[src/rtl/dl11_multi_uart.sv]
// Multi-channel DL11-compatible serial line unit on the DCJ11 EXT I/O bank.
// Each channel has RCSR/RBUF/XCSR/XBUF plus RX/TX FIFOs toward the host link.
module dl11_multi_uart #(
  parameter int unsigned NCH   = 2,
  parameter int unsigned DEPTH = 16,
  parameter logic [21:0] BASE0 = 22'o17777560,
  parameter logic [21:0] BASEN = 22'o17776500
) (
  input  logic             clk_x2,
  input  logic             rstb,
  input  logic             bus_init,
  input  logic [21:0]      bus_addr,
  input  logic             bus_ext,
  input  logic             bus_rd,
  input  logic             bus_wr,
  input  logic             bus_byte,
  input  logic [15:0]      bus_wdata,
  output logic [15:0]      bus_rdata,
  output logic             bus_hit,
  input  logic [8*NCH-1:0] rx_data,
  input  logic [NCH-1:0]   rx_valid,
  output logic [NCH-1:0]   rx_ready,
  output logic [8*NCH-1:0] tx_data,
  output logic [NCH-1:0]   tx_valid,
  input  logic [NCH-1:0]   tx_ready,
  output logic [NCH-1:0]   irq_rx,
  output logic [NCH-1:0]   irq_tx
);

  localparam int unsigned AW = $clog2(DEPTH);
  localparam int unsigned PW = AW + 1;

  typedef enum logic [1:0] {REG_RCSR, REG_RBUF, REG_XCSR, REG_XBUF} reg_e;

  logic [7:0]    rx_mem [NCH][DEPTH];
  logic [7:0]    tx_mem [NCH][DEPTH];
  logic [PW-1:0] rx_wr [NCH];
  logic [PW-1:0] rx_rd [NCH];
  logic [PW-1:0] tx_wr [NCH];
  logic [PW-1:0] tx_rd [NCH];
  logic [7:0]    rx_head [NCH];
  logic [7:0]    tx_head [NCH];

  logic [NCH-1:0] rie, xie, err, ovr;
  logic [NCH-1:0] hit_vec, rx_full, rx_empty, tx_full, tx_empty;
  logic [NCH-1:0] rx_push, rx_pop, tx_push, tx_pop, ovr_set, rbuf_rd;

  reg_e        reg_idx;
  logic        wr_en;
  logic [15:0] rd_val;
  logic [21:0] base;
  logic        unused_wdata;

  assign unused_wdata = ^bus_wdata[15:8];

  always_comb begin
    reg_idx  = reg_e'(bus_addr[2:1]);
    // Odd-byte writes land in the unused high byte of every register.
    wr_en    = bus_wr & ~(bus_byte & bus_addr[0]);
    rd_val   = '0;
    base     = '0;
    hit_vec  = '0;
    rx_full  = '0;
    rx_empty = '0;
    tx_full  = '0;
    tx_empty = '0;
    rx_push  = '0;
    rx_pop   = '0;
    tx_push  = '0;
    tx_pop   = '0;
    ovr_set  = '0;
    rbuf_rd  = '0;
    tx_data  = '0;
    for (int unsigned n = 0; n < NCH; n++) begin
      if (n == 0) base = BASE0;
      else        base = BASEN + 22'(8 * (n - 1));
      hit_vec[n]  = bus_ext && (bus_addr[21:3] == base[21:3]);
      rx_empty[n] = (rx_wr[n] == rx_rd[n]);
      rx_full[n]  = (rx_wr[n][AW] != rx_rd[n][AW]) && (rx_wr[n][AW-1:0] == rx_rd[n][AW-1:0]);
      tx_empty[n] = (tx_wr[n] == tx_rd[n]);
      tx_full[n]  = (tx_wr[n][AW] != tx_rd[n][AW]) && (tx_wr[n][AW-1:0] == tx_rd[n][AW-1:0]);
      rx_head[n]  = rx_empty[n] ? 8'h00 : rx_mem[n][rx_rd[n][AW-1:0]];
      tx_head[n]  = tx_mem[n][tx_rd[n][AW-1:0]];
      tx_data[8*n +: 8] = tx_head[n];

      rbuf_rd[n] = bus_rd & hit_vec[n] & (reg_idx == REG_RBUF);
      rx_pop[n]  = rbuf_rd[n] & ~rx_empty[n];
      rx_push[n] = rx_valid[n] & ~rx_full[n];
      ovr_set[n] = rx_valid[n] & rx_full[n];
      tx_pop[n]  = tx_ready[n] & ~tx_empty[n];
      // A simultaneous host pop frees a slot, so a push into a full FIFO still lands.
      tx_push[n] = wr_en & hit_vec[n] & (reg_idx == REG_XBUF) & (~tx_full[n] | tx_pop[n]);

      if (hit_vec[n]) begin
        case (reg_idx)
          REG_RCSR: rd_val = {8'b0, ~rx_empty[n], rie[n], 6'b0};
          REG_RBUF: rd_val = {err[n], ovr[n], 6'b0, rx_head[n]};
          REG_XCSR: rd_val = {8'b0, ~tx_full[n], xie[n], 6'b0};
          default:  rd_val = '0;
        endcase
      end
    end
  end

  assign bus_hit  = |hit_vec;
  assign rx_ready = ~rx_full;
  assign tx_valid = ~tx_empty;
  assign irq_rx   = rie & ~rx_empty;
  assign irq_tx   = xie & ~tx_full;

  always_ff @(posedge clk_x2) begin
    if (!rstb || bus_init) begin
      bus_rdata <= '0;
      rie       <= '0;
      xie       <= '0;
      err       <= '0;
      ovr       <= '0;
      for (int unsigned n = 0; n < NCH; n++) begin
        rx_wr[n] <= '0;
        rx_rd[n] <= '0;
        tx_wr[n] <= '0;
        tx_rd[n] <= '0;
      end
    end else begin
      if (bus_rd) bus_rdata <= rd_val;
      for (int unsigned n = 0; n < NCH; n++) begin
        if (rx_push[n]) rx_wr[n] <= rx_wr[n] + PW'(1);
        if (rx_pop[n])  rx_rd[n] <= rx_rd[n] + PW'(1);
        if (tx_push[n]) tx_wr[n] <= tx_wr[n] + PW'(1);
        if (tx_pop[n])  tx_rd[n] <= tx_rd[n] + PW'(1);
        // A fresh overrun in the same cycle as an RBUF read stays visible.
        if (ovr_set[n]) begin
          err[n] <= 1'b1;
          ovr[n] <= 1'b1;
        end else if (rbuf_rd[n]) begin
          err[n] <= 1'b0;
          ovr[n] <= 1'b0;
        end
        if (wr_en && hit_vec[n]) begin
          if (reg_idx == REG_RCSR) rie[n] <= bus_wdata[6];
          if (reg_idx == REG_XCSR) xie[n] <= bus_wdata[6];
        end
      end
    end
  end

  always_ff @(posedge clk_x2) begin
    for (int unsigned n = 0; n < NCH; n++) begin
      if (rx_push[n]) rx_mem[n][rx_wr[n][AW-1:0]] <= rx_data[8*n +: 8];
      if (tx_push[n]) tx_mem[n][tx_wr[n][AW-1:0]] <= bus_wdata[7:0];
    end
  end

endmodule

[config.mk]
export PLATFORM = ihp-sg13g2
export DESIGN_NAME = dl11_multi_uart
export DESIGN_NICKNAME = d
export VERILOG_FILES = /design/src/rtl/dl11_multi_uart.sv
export SDC_FILE = /design/constraint.sdc
export NUM_CORES = 1
export LEC_CHECK = 0
export BUFFER_PORTS_ARGS = -buffer_cell sg13g2_buf_2
export CAP_MARGIN = 0
export CORE_ASPECT_RATIO = 0.9
export CORE_UTILIZATION = 49
export CTS_BUF_LIST = sg13g2_buf_8
export DETAILED_ROUTE_END_ITERATION = 8
export PLACE_DENSITY = 0.66
export SYNTH_ARGS = -nofsm -noshare
export SYNTH_HDL_FRONTEND = slang
export SYNTH_SLANG_ARGS = --single-unit
[constraint.sdc]
create_clock -name clk_x2 -period 1.7 [get_ports clk_x2]
set_input_delay 0.17 -clock clk_x2 [delete_from_list [all_inputs] [get_ports clk_x2]]
set_output_delay 0.17 -clock clk_x2 [all_outputs]
set_load 0.01 [all_outputs]
* Word-level counts from Yosys, hierarchy flattened
Memory sizes are Yosys's and may differ from the RTL's. Cells that the tools add are included.
Word-level totals: flip-flop bits (word level) 22, bits in latches 0, bits in writable memories 552, ROM bits 0, input bits 65, output and inout port bits 41, logic and storage cells 197, memories 6
Memories:
- rx_mem | depth 2, bits a word 128, read ports 2, clocked after memory_dff 0, write ports 2, line 35 | logic [7:0] rx_mem [NCH][DEPTH];
- tx_mem | depth 2, bits a word 128, read ports 2, clocked after memory_dff 0, write ports 1, line 36 | logic [7:0] tx_mem [NCH][DEPTH];
- rx_rd | depth 2, bits a word 5, read ports 2, clocked after memory_dff 0, write ports 2, line 38 | logic [PW-1:0] rx_rd [NCH];
- rx_wr | depth 2, bits a word 5, read ports 2, clocked after memory_dff 0, write ports 2, line 37 | logic [PW-1:0] rx_wr [NCH];
- tx_rd | depth 2, bits a word 5, read ports 2, clocked after memory_dff 0, write ports 2, line 40 | logic [PW-1:0] tx_rd [NCH];
- tx_wr | depth 2, bits a word 5, read ports 2, clocked after memory_dff 0, write ports 2, line 39 | logic [PW-1:0] tx_wr [NCH];
Cells by class: $add $sub $neg 8, $mul 0, divide/modulo/power cells 0, magnitude comparators 12, equal/unequal tests 17, shift operators 0, mux-type cells 71, bitwise gates (word level) 53, reductions and logical operators 23
Operators with widths (count):
- 128-bit 2-to-1 mux | 6
- 8-bit binary-select mux with 4-bit select | 4
- 8-bit demux with 4-bit select | 4
- 128-bit OR reduction | 1
- 8-bit 2-to-1 mux | 14
- 16-bit one-hot mux with 3 select lines | 2
- 5-bit by 1-bit adder with 5-bit output, second input constant | 8
- 5-bit >= comparator, second input constant | 8
- 5-bit 2-to-1 mux | 8
- 4-bit NOT with 5-bit output | 8
- 19-bit == test, second input constant | 2
- 16-bit 2-to-1 mux | 2
- 1-bit 2-to-1 mux | 31
- 1-bit bitwise AND | 20
- 5-bit == test | 4
- 5-bit by 1-bit less-than comparator with 1-bit output, second input constant | 4
- 4-bit == test | 4
- 1-bit logical AND | 12
- 1-bit bitwise OR | 10
- 1-bit NOT | 9
- 2-bit NOT | 4
- 2-bit AND reduction | 4
- 2-bit bitwise AND | 2
- 2-bit == test, second input constant | 2
- other kinds (7) | 11

* Depth between registers and ports, before layout
Gate-level depths: netlist of run 1.
word-level depth 10, gate-level depth with buffers 11, mapped depth without buffers 6

* Worst setup path after synthesis of run 1
Ideal clock, no wire load.
kind input to register, start input port bus_addr[17], end memory tx_mem[0][168] (netlist name), library setup time 0.118 ns, arrival time 1.359 ns, data required time 1.582 ns, path slack 0.224 ns, cell stages on the path 10, path buffers 4, cell sequence nand4_1 or4_1 buf_4 nor2_2 and4_1 buf_4 buf_8 nand3_1 buf_4 mux2_1
On the way: word-level cells in the longest chain between the ends 9, elaborated cells on any way between the ends 17, classes of those cells eq/ne (2); mux (6); bitwise (6); reduce/logical (3)
RTL lines:
- from (decl) | line 12 | input logic [21:0] bus_addr,
- 19-bit == test | line 77 | hit_vec[n] = bus_ext && (bus_addr[21:3] == base[21:3]);
- 1-bit logical AND | line 77
- 1-bit bitwise AND (3 in series) | line 92 | tx_push[n] = wr_en & hit_vec[n] & (reg_idx == REG_XBUF) & (~tx_full[n] | tx_pop[n]);
- 1-bit 2-to-1 mux | line 150 | if (tx_push[n]) tx_mem[n][tx_wr[n][AW-1:0]] <= bus_wdata[7:0];
- 128-bit 2-to-1 mux (not written as such) | line 150
- 128-bit OR reduction (no source line)
- 1-bit 2-to-1 mux (no source line) / 128-bit 2-to-1 mux (equally long branches)
- to (decl) | line 36
Parallel ways exist; a longest one is shown, timed or not.

==> qor.txt, run 1 <==
Distinct cells, synth - 34
Fraction of the mapped netlist area in compound gates - 0.976%
Fmax - 0.625 GHz
Category of the critical setup timing path - reg2reg
Diodes inserted - 0
Overall routed net length - 85.2 mm
Worst Hold Endpoint - ovr[1]
Maximum level of the CTS H-tree - 4
Simple-gate share of the synthesized area - 5.51%
Die Outline Area - 123000 um^2
Minimum clock period after layout - 1.60 ns
Launch point of the worst reg-to-reg path - rx_rd[0][5]
Rel. slew slack - 85.9%
Final hold violation count - 0
Worst-case reg-to-reg path depth - 6
Crit path max-delay family - buffers and inverters
Number of max-cap violations - 0
CTS Root Cell - sg13g2_buf_8
Post-route fraction of the period consumed by the critical path - 94.2%
Slowest CP cell - sg13g2_buf_1
Number of detailed-routing iterations run before antenna repair - 5
Result of the run - complete, but fails checks
Avg WL per Cell - 31.4 um
Post-DRT Antenna Nets - 0
Minimum setup slack among reg-to-reg paths - 0.1 ns
Commonest cells after routing, fill and taps aside - 567 x sg13g2_tiehi, 562 x sg13g2_dfrbpq_1, 520 x sg13g2_mux2_1
Synthesized instance count - 1887
Metal3 layer wire length in the routed design - 35.0 mm
Overall via count from detail_route - 16067
Clock Path Buffers - 3
Total number of placement rows - 78
Register area share after synthesis - 56.7%
Kind of launch point of the worst setup path - flop
Worst min-delay path category - in2reg
Violation count after the first detailed-routing iteration - 679
Synth-to-Final Area Change - 17.0%
Fin nets - 2769
Tightest hold margin - 0.0350 ns
Worst Path Buf+Inv - 2
Clk sinks - 567
Max-fanout violation count - 1
Hold path start - rx_valid[1]
Via count of the first global-routing pass - 17433
Total power consumption of the routed design - 26.7 mW
Post-route non-filler standard cell count - 2712
End of the worst register-to-register path - bus_rdata[2]
Fraction of final layout cells sized beyond drive strength 1 - 11.6%
Mapped Avg Cell Area - 26.0 um^2
Number of flip-flops and latches in the synthesized netlist - 567
Pins over their slew limit - 0
Pwr dens - 466 nW/um^2
Clock latency at the later pin of the worst-skew pair - 0.39 ns
Pin count of the biggest net entering global routing - 17
Core Region - 98100 um^2
Leakage power of the design - 2890 nW
Filler cell count - 4782
Actual slew at the worst max-slew pin - 0.354 ns
Overflow left after global routing - 0
Overall global routing resource usage - 8.97%
Die width - 368 um
Inserted Clock Buffers - 88
Largest stage delay, worst path - 0.35 ns
Initial core utilization - 50.0%
Main combinational cell family by area after synthesis - multiplexers
CTS tree - built
GPL Wtd Cong - 0.460
CP Cell Sequence - buf_1, buf_1, mux4_1, mux4_1, nand4_1, nand3_1
Final setup slack of the worst path - 0.0992 ns
Worst EP arrival - 1.87 ns
Most common library cell in the layout ignoring fill and taps - sg13g2_tiehi
Setup repair after global routing missed its margin - yes
Total standard cell area after synthesis - 49000 um^2
Placed cells - 2578
Share of the core filled with cells in the final layout - 58.4%
Die outline height - 335 um
Final Setup Violations - 0
DRC violation count after routing - 0
Metal4 wirelength from detailed routing - 1.28 mm
Global-route wire length before repair - 129 mm
Buffers added on ports - 91
Highest net fanout along the worst path - 8
Worst hold stages - 3
Total routed wire length on the Metal2 layer - 48.9 mm
Critical path startpoint - rx_rd[0][5]
Tap Count - 0
Pre-CTS setup slack - 0.00249 ns
Top-level port count - 106
XOR/XNOR Fraction of Synth Area - 1.54%
Warning count from the yosys run - 1
Post-CTS clock slew at the launch and capture registers of the worst setup and hold paths - 0.03 ns
Failing checks - fanout limit
Setup skew after layout - 0.0203 ns
Multiplexer share of the synthesized area - 30.9%
Endpoint class of the critical path - flop
CP required - 1.96 ns
Initial antenna violation count - 0
Via/cell ratio - 5.92
Post-DP HPWL - 63.9 mm
Largest voltage drop on the vdd net - 7.46 mV
-- where the power goes --
part / switching, mW / internal, mW
sequential: 0.0846 / 18.4
combinational: 0.441 / 0.315
clock: 3.33 / 4.19
-- what timing repair did --
action                                 in CTS  in global routing
resized for setup                          34                 27
pin swaps                                   1                  6
setup endpoints to repair                  19                132
hold buffers                               15                  1
setup buffers                               1                 19
endpoints found under the hold margin      39                  2
-- flip-flops by register name (all words and copies together) (netlist names), 9 cells and up --
register   count
rx_mem       256
tx_mem       256
rx_rd         10
rx_wr         10
tx_rd         10
tx_wr         10
bus_rdata      9
-- synth_stat cells --
| cell | n | area (um^2) |
|---|---|---|
| sg13g2_tiehi | 1 | 7.26 |
| sg13g2_or3_1 | 5 | 63.5 |
| sg13g2_tielo | 1 | 7.26 |
| sg13g2_nand2_1 | 56 | 406 |
| sg13g2_nand3b_1 | 2 | 25.4 |
| sg13g2_a21oi_1 | 19 | 172 |
| sg13g2_xnor2_1 | 19 | 276 |
| sg13g2_and2_1 | 18 | 163 |
| sg13g2_mux2_1 | 520 | 9430 |
| sg13g2_or4_1 | 2 | 29.0 |
| sg13g2_nor2_2 | 1 | 10.9 |
| sg13g2_nand3_1 | 48 | 435 |
| sg13g2_mux4_1 | 150 | 5720 |
| sg13g2_buf_8 | 1 | 23.6 |
| sg13g2_a22oi_1 | 18 | 195 |
| sg13g2_xor2_1 | 33 | 479 |
| sg13g2_nor3_1 | 11 | 99.8 |
| sg13g2_nor4_1 | 19 | 207 |
| sg13g2_nand2b_1 | 11 | 99.8 |
| sg13g2_or2_1 | 3 | 27.2 |
| sg13g2_inv_1 | 19 | 103 |
| sg13g2_and4_1 | 3 | 43.5 |
| sg13g2_nor2_1 | 63 | 457 |
| sg13g2_buf_2 | 77 | 699 |
| sg13g2_nor4_2 | 5 | 109 |
| sg13g2_nor3_2 | 4 | 65.3 |
| sg13g2_nand4_1 | 23 | 250 |
| sg13g2_a21o_1 | 3 | 38.1 |
| sg13g2_o21ai_1 | 8 | 72.6 |
| sg13g2_and3_1 | 9 | 114 |
| sg13g2_buf_1 | 137 | 994 |
| sg13g2_dfrbpq_1 | 567 | 27800 |
| sg13g2_buf_4 | 21 | 305 |
| sg13g2_nor2b_1 | 10 | 90.7 |
-- how the worst max path moves through the flow --
stage | end | cells after the start | slack (ns)
detailed placement | tx_mem[0][171] | 10 | 0.002
global placement | tx_mem[0][253] | 10 | 0.03
global route | irq_tx[1] | 6 | -0.04
finish | bus_rdata[2] | 6 | 0.1
floorplan | tx_mem[0][168] | 10 | 0.22
CTS | tx_data[15] | 5 | -0.03
-- worst min-delay path, cell delays in order --
cell,delay (ns)
sg13g2_buf_2,0.08
sg13g2_a22oi_1,0.08
sg13g2_nor2_1,0.04
-- final cells by class --
class	count	area [um^2]	area share, %
inverter	19	103	0.180
tie	573	4160	7.25
sequential	567	27800	48.5
timing repair buffer	392	3880	6.76
multi-input combinational	1063	19100	33.3
clock buffer	97	2290	3.99
clock inverter	1	5.44	0.00950
-- logic make-up (layout without fill, tap and decap cells) --
kind of cell | after synthesis | after routing
simple gates | 293 | 293
other cells | 2 | 573
flops | 567 | 567
xor+xnor | 52 | 52
buf+inv | 255 | 509
compound gates | 48 | 48
mux | 670 | 670
-- metrics by stage --
stage,area [um^2],TNS [ns]
final,57300,0
after global routing,57300,-0.0721
after CTS,57000,-0.0990
after detailed placement,54300,0
after global placement,54300,0
after floorplan,53100,0
-- layer usage --
layer   vias to the layer above  global-route usage, %  share of wire, %
Metal5                        -                      0            0.0094
Metal4                        2                 0.0412               1.5
Metal3                      191                   13.4                41
Metal2                     7378                   23.4                57
Metal1                     8496                      -                 -
(Power assumes the default switching activity.)
==> inputs of run 2 (changes only) <==
--- a/config.mk
+++ b/config.mk
@@ -9,7 +9,6 @@
 export CAP_MARGIN = 0
 export CORE_ASPECT_RATIO = 0.9
 export CORE_UTILIZATION = 49
-export CTS_BUF_LIST = sg13g2_buf_8
 export DETAILED_ROUTE_END_ITERATION = 8
 export PLACE_DENSITY = 0.66
 export SYNTH_ARGS = -nofsm -noshare
==> constraint.sdc (replaced) <==
create_clock -name clk_x2 -period 2 [get_ports clk_x2]
set_input_delay 0.2 -clock clk_x2 [delete_from_list [all_inputs] [get_ports clk_x2]]
set_output_delay 0.2 -clock clk_x2 [all_outputs]
set_load 0.01 [all_outputs]
==> run 2 against run 1 <==
  * The flow still finishes with violations (fanout limit)
  * Sequential power down 15%
  * Largest cell class unchanged
  * First-iteration DRC count up 4.3%
  * Sequential cell count unchanged
  * Power up 0.26%
  * Fmax down 14%
  * Global-route usage about the same
  * Critical path depth up 1
  * Clock power up 39%
  * Die area unchanged
  * Clock-buffer cell count unchanged
  * Highest routed layer is now Metal4
==> qor.txt, run 2 (synthesis gave the netlist of run 1 again) <==
Initial core utilization - 50.0% (unchanged)
Most common library cell in the layout ignoring fill and taps - sg13g2_tiehi (unchanged)
Metal4 wirelength from detailed routing - 1.12 mm (was 1.28 mm)
Total power consumption of the routed design - 26.8 mW (was 26.7 mW)
Via count of the first global-routing pass - 17160 (was 17433)
Post-DP HPWL - 63.2 mm (was 63.9 mm)
Max-fanout violation count - 1 (unchanged)
Post-route non-filler standard cell count - 2641 (was 2712)
Kind of launch point of the worst setup path - flop (unchanged)
Core Region - 98100 um^2 (unchanged)
CTS Root Cell - sg13g2_buf_16 (was sg13g2_buf_8)
Overall routed net length - 85.5 mm (was 85.2 mm)
Die Outline Area - 123000 um^2 (unchanged)
Actual slew at the worst max-slew pin - 0.742 ns (was 0.354 ns)
Slowest CP cell - sg13g2_nand3b_1 (was sg13g2_buf_1)
Final Cell Area - 58200 um^2 (was 57300 um^2)
Tap Count - 0 (unchanged)
Number of max-cap violations - 0 (unchanged)
Die width - 368 um (unchanged)
Setup skew after layout - 0.00637 ns (was 0.0203 ns)
Hold_buf cts - 0 (was 15)
Placement Cell Area - 53700 um^2 (was 54300 um^2)
Initial antenna violation count - 0 (unchanged)
Post-route fraction of the period consumed by the critical path - 92.7% (was 94.2%)
Die outline height - 335 um (unchanged)
Buffers added on ports - 91 (unchanged)
DRC violation count after routing - 0 (unchanged)
Endpoint class of the critical path - flop (unchanged)
Total number of placement rows - 78 (unchanged)
Overflow left after global routing - 0 (unchanged)
Result of the run - complete, but fails checks (unchanged)
Overall via count from detail_route - 15715 (was 16067)
Fin nets - 2698 (was 2769)
Clock latency at the later pin of the worst-skew pair - 0.33 ns (was 0.39 ns)
Post-CTS clock slew at the launch and capture registers of the worst setup and hold paths - 0.02 ns (was 0.03 ns)
CTS tree - built (unchanged)
Rel. slew slack - 70.4% (was 85.9%)
Failing checks - fanout limit (unchanged)
CP required - 2.21 ns (was 1.96 ns)
Synth-to-Final Area Change - 18.8% (was 17.0%)
Diodes inserted - 0 (unchanged)
Commonest cells after routing, fill and taps aside - 567 x sg13g2_tiehi, 565 x sg13g2_dfrbpq_1, 520 x sg13g2_mux2_1 (was 567 x sg13g2_tiehi, 562 x sg13g2_dfrbpq_1, 520 x sg13g2_mux2_1)
Placed cells - 2540 (was 2578)
Metal3 layer wire length in the routed design - 35.7 mm (was 35.0 mm)
Avg WL per Cell - 32.4 um (was 31.4 um)
Worst EP arrival - 2.06 ns (was 1.87 ns)
Minimum clock period after layout - 1.85 ns (was 1.60 ns)
Launch point of the worst reg-to-reg path - rx_rd[0][1] (was rx_rd[0][5])
Largest stage delay, worst path - 0.31 ns (was 0.35 ns)
Category of the critical setup timing path - reg2reg (unchanged)
Worst hold stages - 2 (was 3)
CP Cell Sequence - xor2_1, nor4_2, a21oi_1, nand3b_1, nor2_1, buf_1, mux2_1 (was buf_1, buf_1, mux4_1, mux4_1, nand4_1, nand3_1)
Final Setup Violations - 0 (unchanged)
Leakage power of the design - 2890 nW (about the same)
Number of detailed-routing iterations run before antenna repair - 5 (unchanged)
Final hold violation count - 0 (unchanged)
Violation count after the first detailed-routing iteration - 708 (was 679)
Setup repair after global routing missed its margin - no (was yes)
Post-Route Setup TNS - 0 ns (unchanged)
GPL Wtd Cong - 0.459 (was 0.460)
Global-route wire length before repair - 130 mm (was 129 mm)
Inserted Clock Buffers - 88 (unchanged)
Worst min-delay path category - in2reg (unchanged)
Pins over their slew limit - 0 (unchanged)
Maximum level of the CTS H-tree - 4 (unchanged)
Worst-case reg-to-reg path depth - 7 (was 6)
Clock Path Buffers - 3 (unchanged)
Highest net fanout along the worst path - 8 (unchanged)
Clk sinks - 567 (unchanged)
Via/cell ratio - 5.95 (was 5.92)
Total routed wire length on the Metal2 layer - 48.7 mm (was 48.9 mm)
Post-DRT Antenna Nets - 0 (unchanged)
Hold path start - rx_data[9] (was rx_valid[1])
Pwr dens - 460 nW/um^2 (was 466 nW/um^2)
Fraction of final layout cells sized beyond drive strength 1 - 9.81% (was 11.6%)
Overall global routing resource usage - 8.97% (about the same)
Critical path startpoint - rx_rd[0][1] (was rx_rd[0][5])
Top-level port count - 106 (unchanged)
Fmax - 0.540 GHz (was 0.625 GHz)
Pin count of the biggest net entering global routing - 17 (unchanged)
Largest voltage drop on the vdd net - 5.21 mV (was 7.46 mV)
-- run 2: cell types whose count changed in the layout (fill, tap and decap cells not counted), moves of 3 or more --
cell                  before  now
sg13g2_buf_8             110    3
sg13g2_buf_16              3   97
sg13g2_buf_4              42    6
sg13g2_dlygate4sd3_1      16    0
sg13g2_buf_1             177  171
sg13g2_dfrbpq_1          562  565
sg13g2_dfrbpq_2            5    2
-- run 2: stage by stage --
stage | worst slack [ns] | util, % | hold WS, ns
after floorplan | 0.494 | - | 0.278
after global placement | 0.0771 | 54.8 | 0.298
after detailed placement | 0.0582 | 54.8 | 0.306
after CTS | 0.0242 | 59.3 | 0.0257
after global routing | 0.0121 | 59.3 | 0.0295
final | 0.147 | 59.3 | 0.0787
-- run 2: final cells by class --
| type | instances | area (um^2) |
|---|---|---|
| fill | 4633 | 39900 |
| sequential | 567 | 27800 |
| multi-input combinational | 1063 | 19100 |
| clock buffer | 97 | 4400 |
| tie | 573 | 4160 |
| timing repair buffer | 321 | 2680 |
| inverter | 19 | 103 |
| clock inverter | 1 | 5.44 |
-- run 2: worst paths after layout --
| kind | endpoint | slack (ns) |
|---|---|---|
| worst max register to register | rx_mem[0][81] | 0.15 |
| worst min-delay path | rx_mem[0][145] | 0.08 |
| worst min register to register | err[0] | 0.31 |
| worst max-delay path | rx_mem[0][81] | 0.15 |
-- run 2: per-layer routing --
metal	vias up	global-route usage, %	part of all wire (%)
Metal2	7188	23.1	57
Metal3	191	13.7	42
Metal4	0	0.0206	1.3
Metal5	-	0	0
Metal1	8336	-	-
-- run 2: timing repair --
action,in CTS,in global routing
resized for setup,6,7
endpoints found under the setup margin,6,29
setup buffers,0,4
-- run 2: critical path, delay by kind of cell, from the launching register on --
family | cells | cell delay [ns]
multiplexers | 1 | 0.24
buffers and inverters | 1 | 0.31
AO/OA/AOI/OAI | 1 | 0.25
flip-flops | 1 | 0.30
AND/OR/NAND/NOR | 3 | 0.46
XOR/XNOR | 1 | 0.17
-- run 2: where the power goes --
part	total [mW]	switching [mW]	internal (mW)
sequential	15.7	0.0733	15.6
clock	10.5	3.43	7.04
combinational	0.617	0.371	0.246
==> inputs of run 3 (changes only) <==
--- a/config.mk
+++ b/config.mk
@@ -10,7 +10,7 @@
 export CORE_ASPECT_RATIO = 0.9
 export CORE_UTILIZATION = 49
 export DETAILED_ROUTE_END_ITERATION = 8
-export PLACE_DENSITY = 0.66
+export PLACE_DENSITY = 0.69
 export SYNTH_ARGS = -nofsm -noshare
 export SYNTH_HDL_FRONTEND = slang
 export SYNTH_SLANG_ARGS = --single-unit
==> constraint.sdc (replaced) <==
create_clock -name clk_x2 -period 1.5 [get_ports clk_x2]
set_input_delay 0.15 -clock clk_x2 [delete_from_list [all_inputs] [get_ports clk_x2]]
set_output_delay 0.15 -clock clk_x2 [all_outputs]
set_load 0.01 [all_outputs]
==> run 3 against run 2 <==
  * The flow finishes with violations (fanout limit, setup timing)
  * Via count is 3.5% higher
  * Register-to-register slack worse by 0.18 ns
  * Sequential share of layout area is 1.9 points lower
  * Critical path type unchanged
  * Largest power group unchanged
==> qor.txt, run 3 (synthesis gave the netlist of run 1 again) <==
CP Cell Sequence - xor2_1, nor4_2, nand2b_1, nand3_1, buf_2, buf_1, nor4_2, buf_8, mux2_1 (was xor2_1, nor4_2, a21oi_1, nand3b_1, nor2_1, buf_1, mux2_1)
Hold path start - rx_data[5] (was rx_data[9])
Overflow left after global routing - 0 (unchanged)
Final hold violation count - 0 (unchanged)
GPL Wtd Cong - 0.459 (about the same)
Diodes inserted - 0 (unchanged)
Placed cells - 2627 (was 2540)
Fmax - 0.654 GHz (was 0.540 GHz)
Post-route fraction of the period consumed by the critical path - 102% (was 92.7%)
Overall routed net length - 86.3 mm (was 85.5 mm)
Most common library cell in the layout ignoring fill and taps - sg13g2_tiehi (unchanged)
Final Setup Violations - 11 (was 0)
CTS tree - built (unchanged)
Post-route non-filler standard cell count - 2759 (was 2641)
Setup skew after layout - 0.00753 ns (was 0.00637 ns)
Largest voltage drop on the vdd net - 9.10 mV (was 5.21 mV)
Top-level port count - 106 (unchanged)
Actual slew at the worst max-slew pin - 0.448 ns (was 0.742 ns)
Fin nets - 2816 (was 2698)
Buffers added on ports - 91 (unchanged)
Worst Path Buf+Inv - 3 (was 1)
Post-DP HPWL - 63.9 mm (was 63.2 mm)
Pwr dens - 589 nW/um^2 (was 460 nW/um^2)
Failing checks - fanout limit, setup timing (was fanout limit)
Via count of the first global-routing pass - 17870 (was 17160)
Worst min-delay path category - in2reg (unchanged)
Pre-CTS setup slack - -0.177 ns (was 0.0582 ns)
Global-route wire length before repair - 131 mm (was 130 mm)
DRC violation count after routing - 0 (unchanged)
Commonest cells after routing, fill and taps aside - 567 x sg13g2_tiehi, 564 x sg13g2_dfrbpq_1, 520 x sg13g2_mux2_1 (was 567 x sg13g2_tiehi, 565 x sg13g2_dfrbpq_1, 520 x sg13g2_mux2_1)
Minimum clock period after layout - 1.53 ns (was 1.85 ns)
Critical path startpoint - rx_wr[0][7] (was rx_rd[0][1])
Post-CTS clock slew at the launch and capture registers of the worst setup and hold paths - 0.02 ns (about the same)
Top cell by count, worst path - sg13g2_nor4_2
Core Region - 98100 um^2 (unchanged)
Filler cell count - 4482 (was 4633)
Avg WL per Cell - 31.3 um (was 32.4 um)
Synth-to-Final Area Change - 23.8% (was 18.8%)
Inserted Clock Buffers - 88 (unchanged)
Largest stage delay, worst path - 0.22 ns (was 0.31 ns)
Highest net fanout along the worst path - 8 (unchanged)
Via/cell ratio - 5.90 (was 5.95)
Launch point of the worst reg-to-reg path - rx_wr[0][7] (was rx_rd[0][1])
Die outline height - 335 um (unchanged)
Post-Route Setup TNS - -0.212 ns (was 0 ns)
CP required - 1.70 ns (was 2.21 ns)
Result of the run - complete, but fails checks (unchanged)
Slowest CP cell - sg13g2_dfrbpq_1 (was sg13g2_nand3b_1)
Overall global routing resource usage - 9.01% (was 8.97%)
Initial core utilization - 50.0% (unchanged)
Number of detailed-routing iterations run before antenna repair - 4 (was 5)
Die width - 368 um (unchanged)
CTS Root Cell - sg13g2_buf_16 (unchanged)
Leakage power of the design - 2790 nW (was 2890 nW)
Fraction of final layout cells sized beyond drive strength 1 - 13.4% (was 9.81%)
Violation count after the first detailed-routing iteration - 692 (was 708)
Endpoint class of the critical path - flop (unchanged)
Clock Path Buffers - 3 (unchanged)
Worst EP arrival - 1.73 ns (was 2.06 ns)
Kind of launch point of the worst setup path - flop (unchanged)
Category of the critical setup timing path - reg2reg (unchanged)
Rel. slew slack - 82.1% (was 70.4%)
Max-fanout violation count - 1 (unchanged)
Total number of placement rows - 78 (unchanged)
Pins over their slew limit - 0 (unchanged)
Final setup slack of the worst path - -0.0291 ns (was 0.147 ns)
Pin count of the biggest net entering global routing - 17 (unchanged)
Post-DRT Antenna Nets - 0 (unchanged)
Initial antenna violation count - 0 (unchanged)
Setup repair after global routing missed its margin - yes (was no)
Crit path max-delay family - simple AND/OR/NAND/NOR gates (unchanged)
Maximum level of the CTS H-tree - 4 (unchanged)
Die Outline Area - 123000 um^2 (unchanged)
Clock latency at the later pin of the worst-skew pair - 0.33 ns (about the same)
Tap Count - 0 (unchanged)
Clk sinks - 567 (unchanged)
Overall via count from detail_route - 16265 (was 15715)
Number of max-cap violations - 0 (unchanged)
-- run 3: changes by cell type in the layout (fill, tap and decap cells not counted), sizes merged --
cell and change:
buf +112, dlygate4sd3 +6
-- run 3: routing by layer --
layer	routed length [um]	vias up	GRT usage [%]
Metal1	-	8596	-
Metal3	37100	168	14.3
Metal2	48000	7501	22.6
Metal5	0	-	0
Metal4	1180	0	0
-- run 3: path summary, 6_finish.rpt --
| kind | end | slack, ns | cells past startpoint |
|---|---|---|---|
| max | rx_mem[0][218] | -0.03 | 9 |
| min | rx_mem[0][117] | 0.05 | 2 |
| max reg2reg | rx_mem[0][218] | -0.03 | 9 |
| min reg2reg | err[0] | 0.31 | 2 |
-- run 3: final cells by class --
cell class                 instances  area (um^2)  area share, %
sequential                       567        27800           45.8
multi-input combinational       1063        19200           31.7
timing repair buffer             439         4990           8.23
clock buffer                      97         4400           7.25
tie                              573         4160           6.85
inverter                          19          105          0.173
clock inverter                     1         5.44        0.00897
-- run 3: where the power goes --
part / switching, mW / internal, mW / total (mW)
Sequential: 0.0980 / 20.9 / 21.0
Clock: 4.56 / 9.38 / 13.9
Combinational: 0.511 / 0.354 / 0.866
-- run 3: repair_timing --
item | 4_1_cts | 5_1_grt
pin swaps | 5 | 13
setup buffers | 11 | 18
hold buffers | 6 | 0
endpoints found under the setup margin | 47 | 374
hold endpoints to repair | 7 | 0
gates resized for setup | 68 | 58
cloned | 0 | 0
-- run 3: through the flow --
step | power (mW) | utilization, % | area, um^2 | hold slack, ns
global placement | 21.9 | 56.2 | 55100 | 0.300
CTS | 35.9 | 61.3 | 60100 | 0.00146
floorplan | 21.7 | - | 53100 | 0.264
finish | 35.8 | 61.9 | 60700 | 0.0516
detailed placement | 21.9 | 56.2 | 55100 | 0.307
global route | 36.5 | 61.9 | 60700 | 0.00792
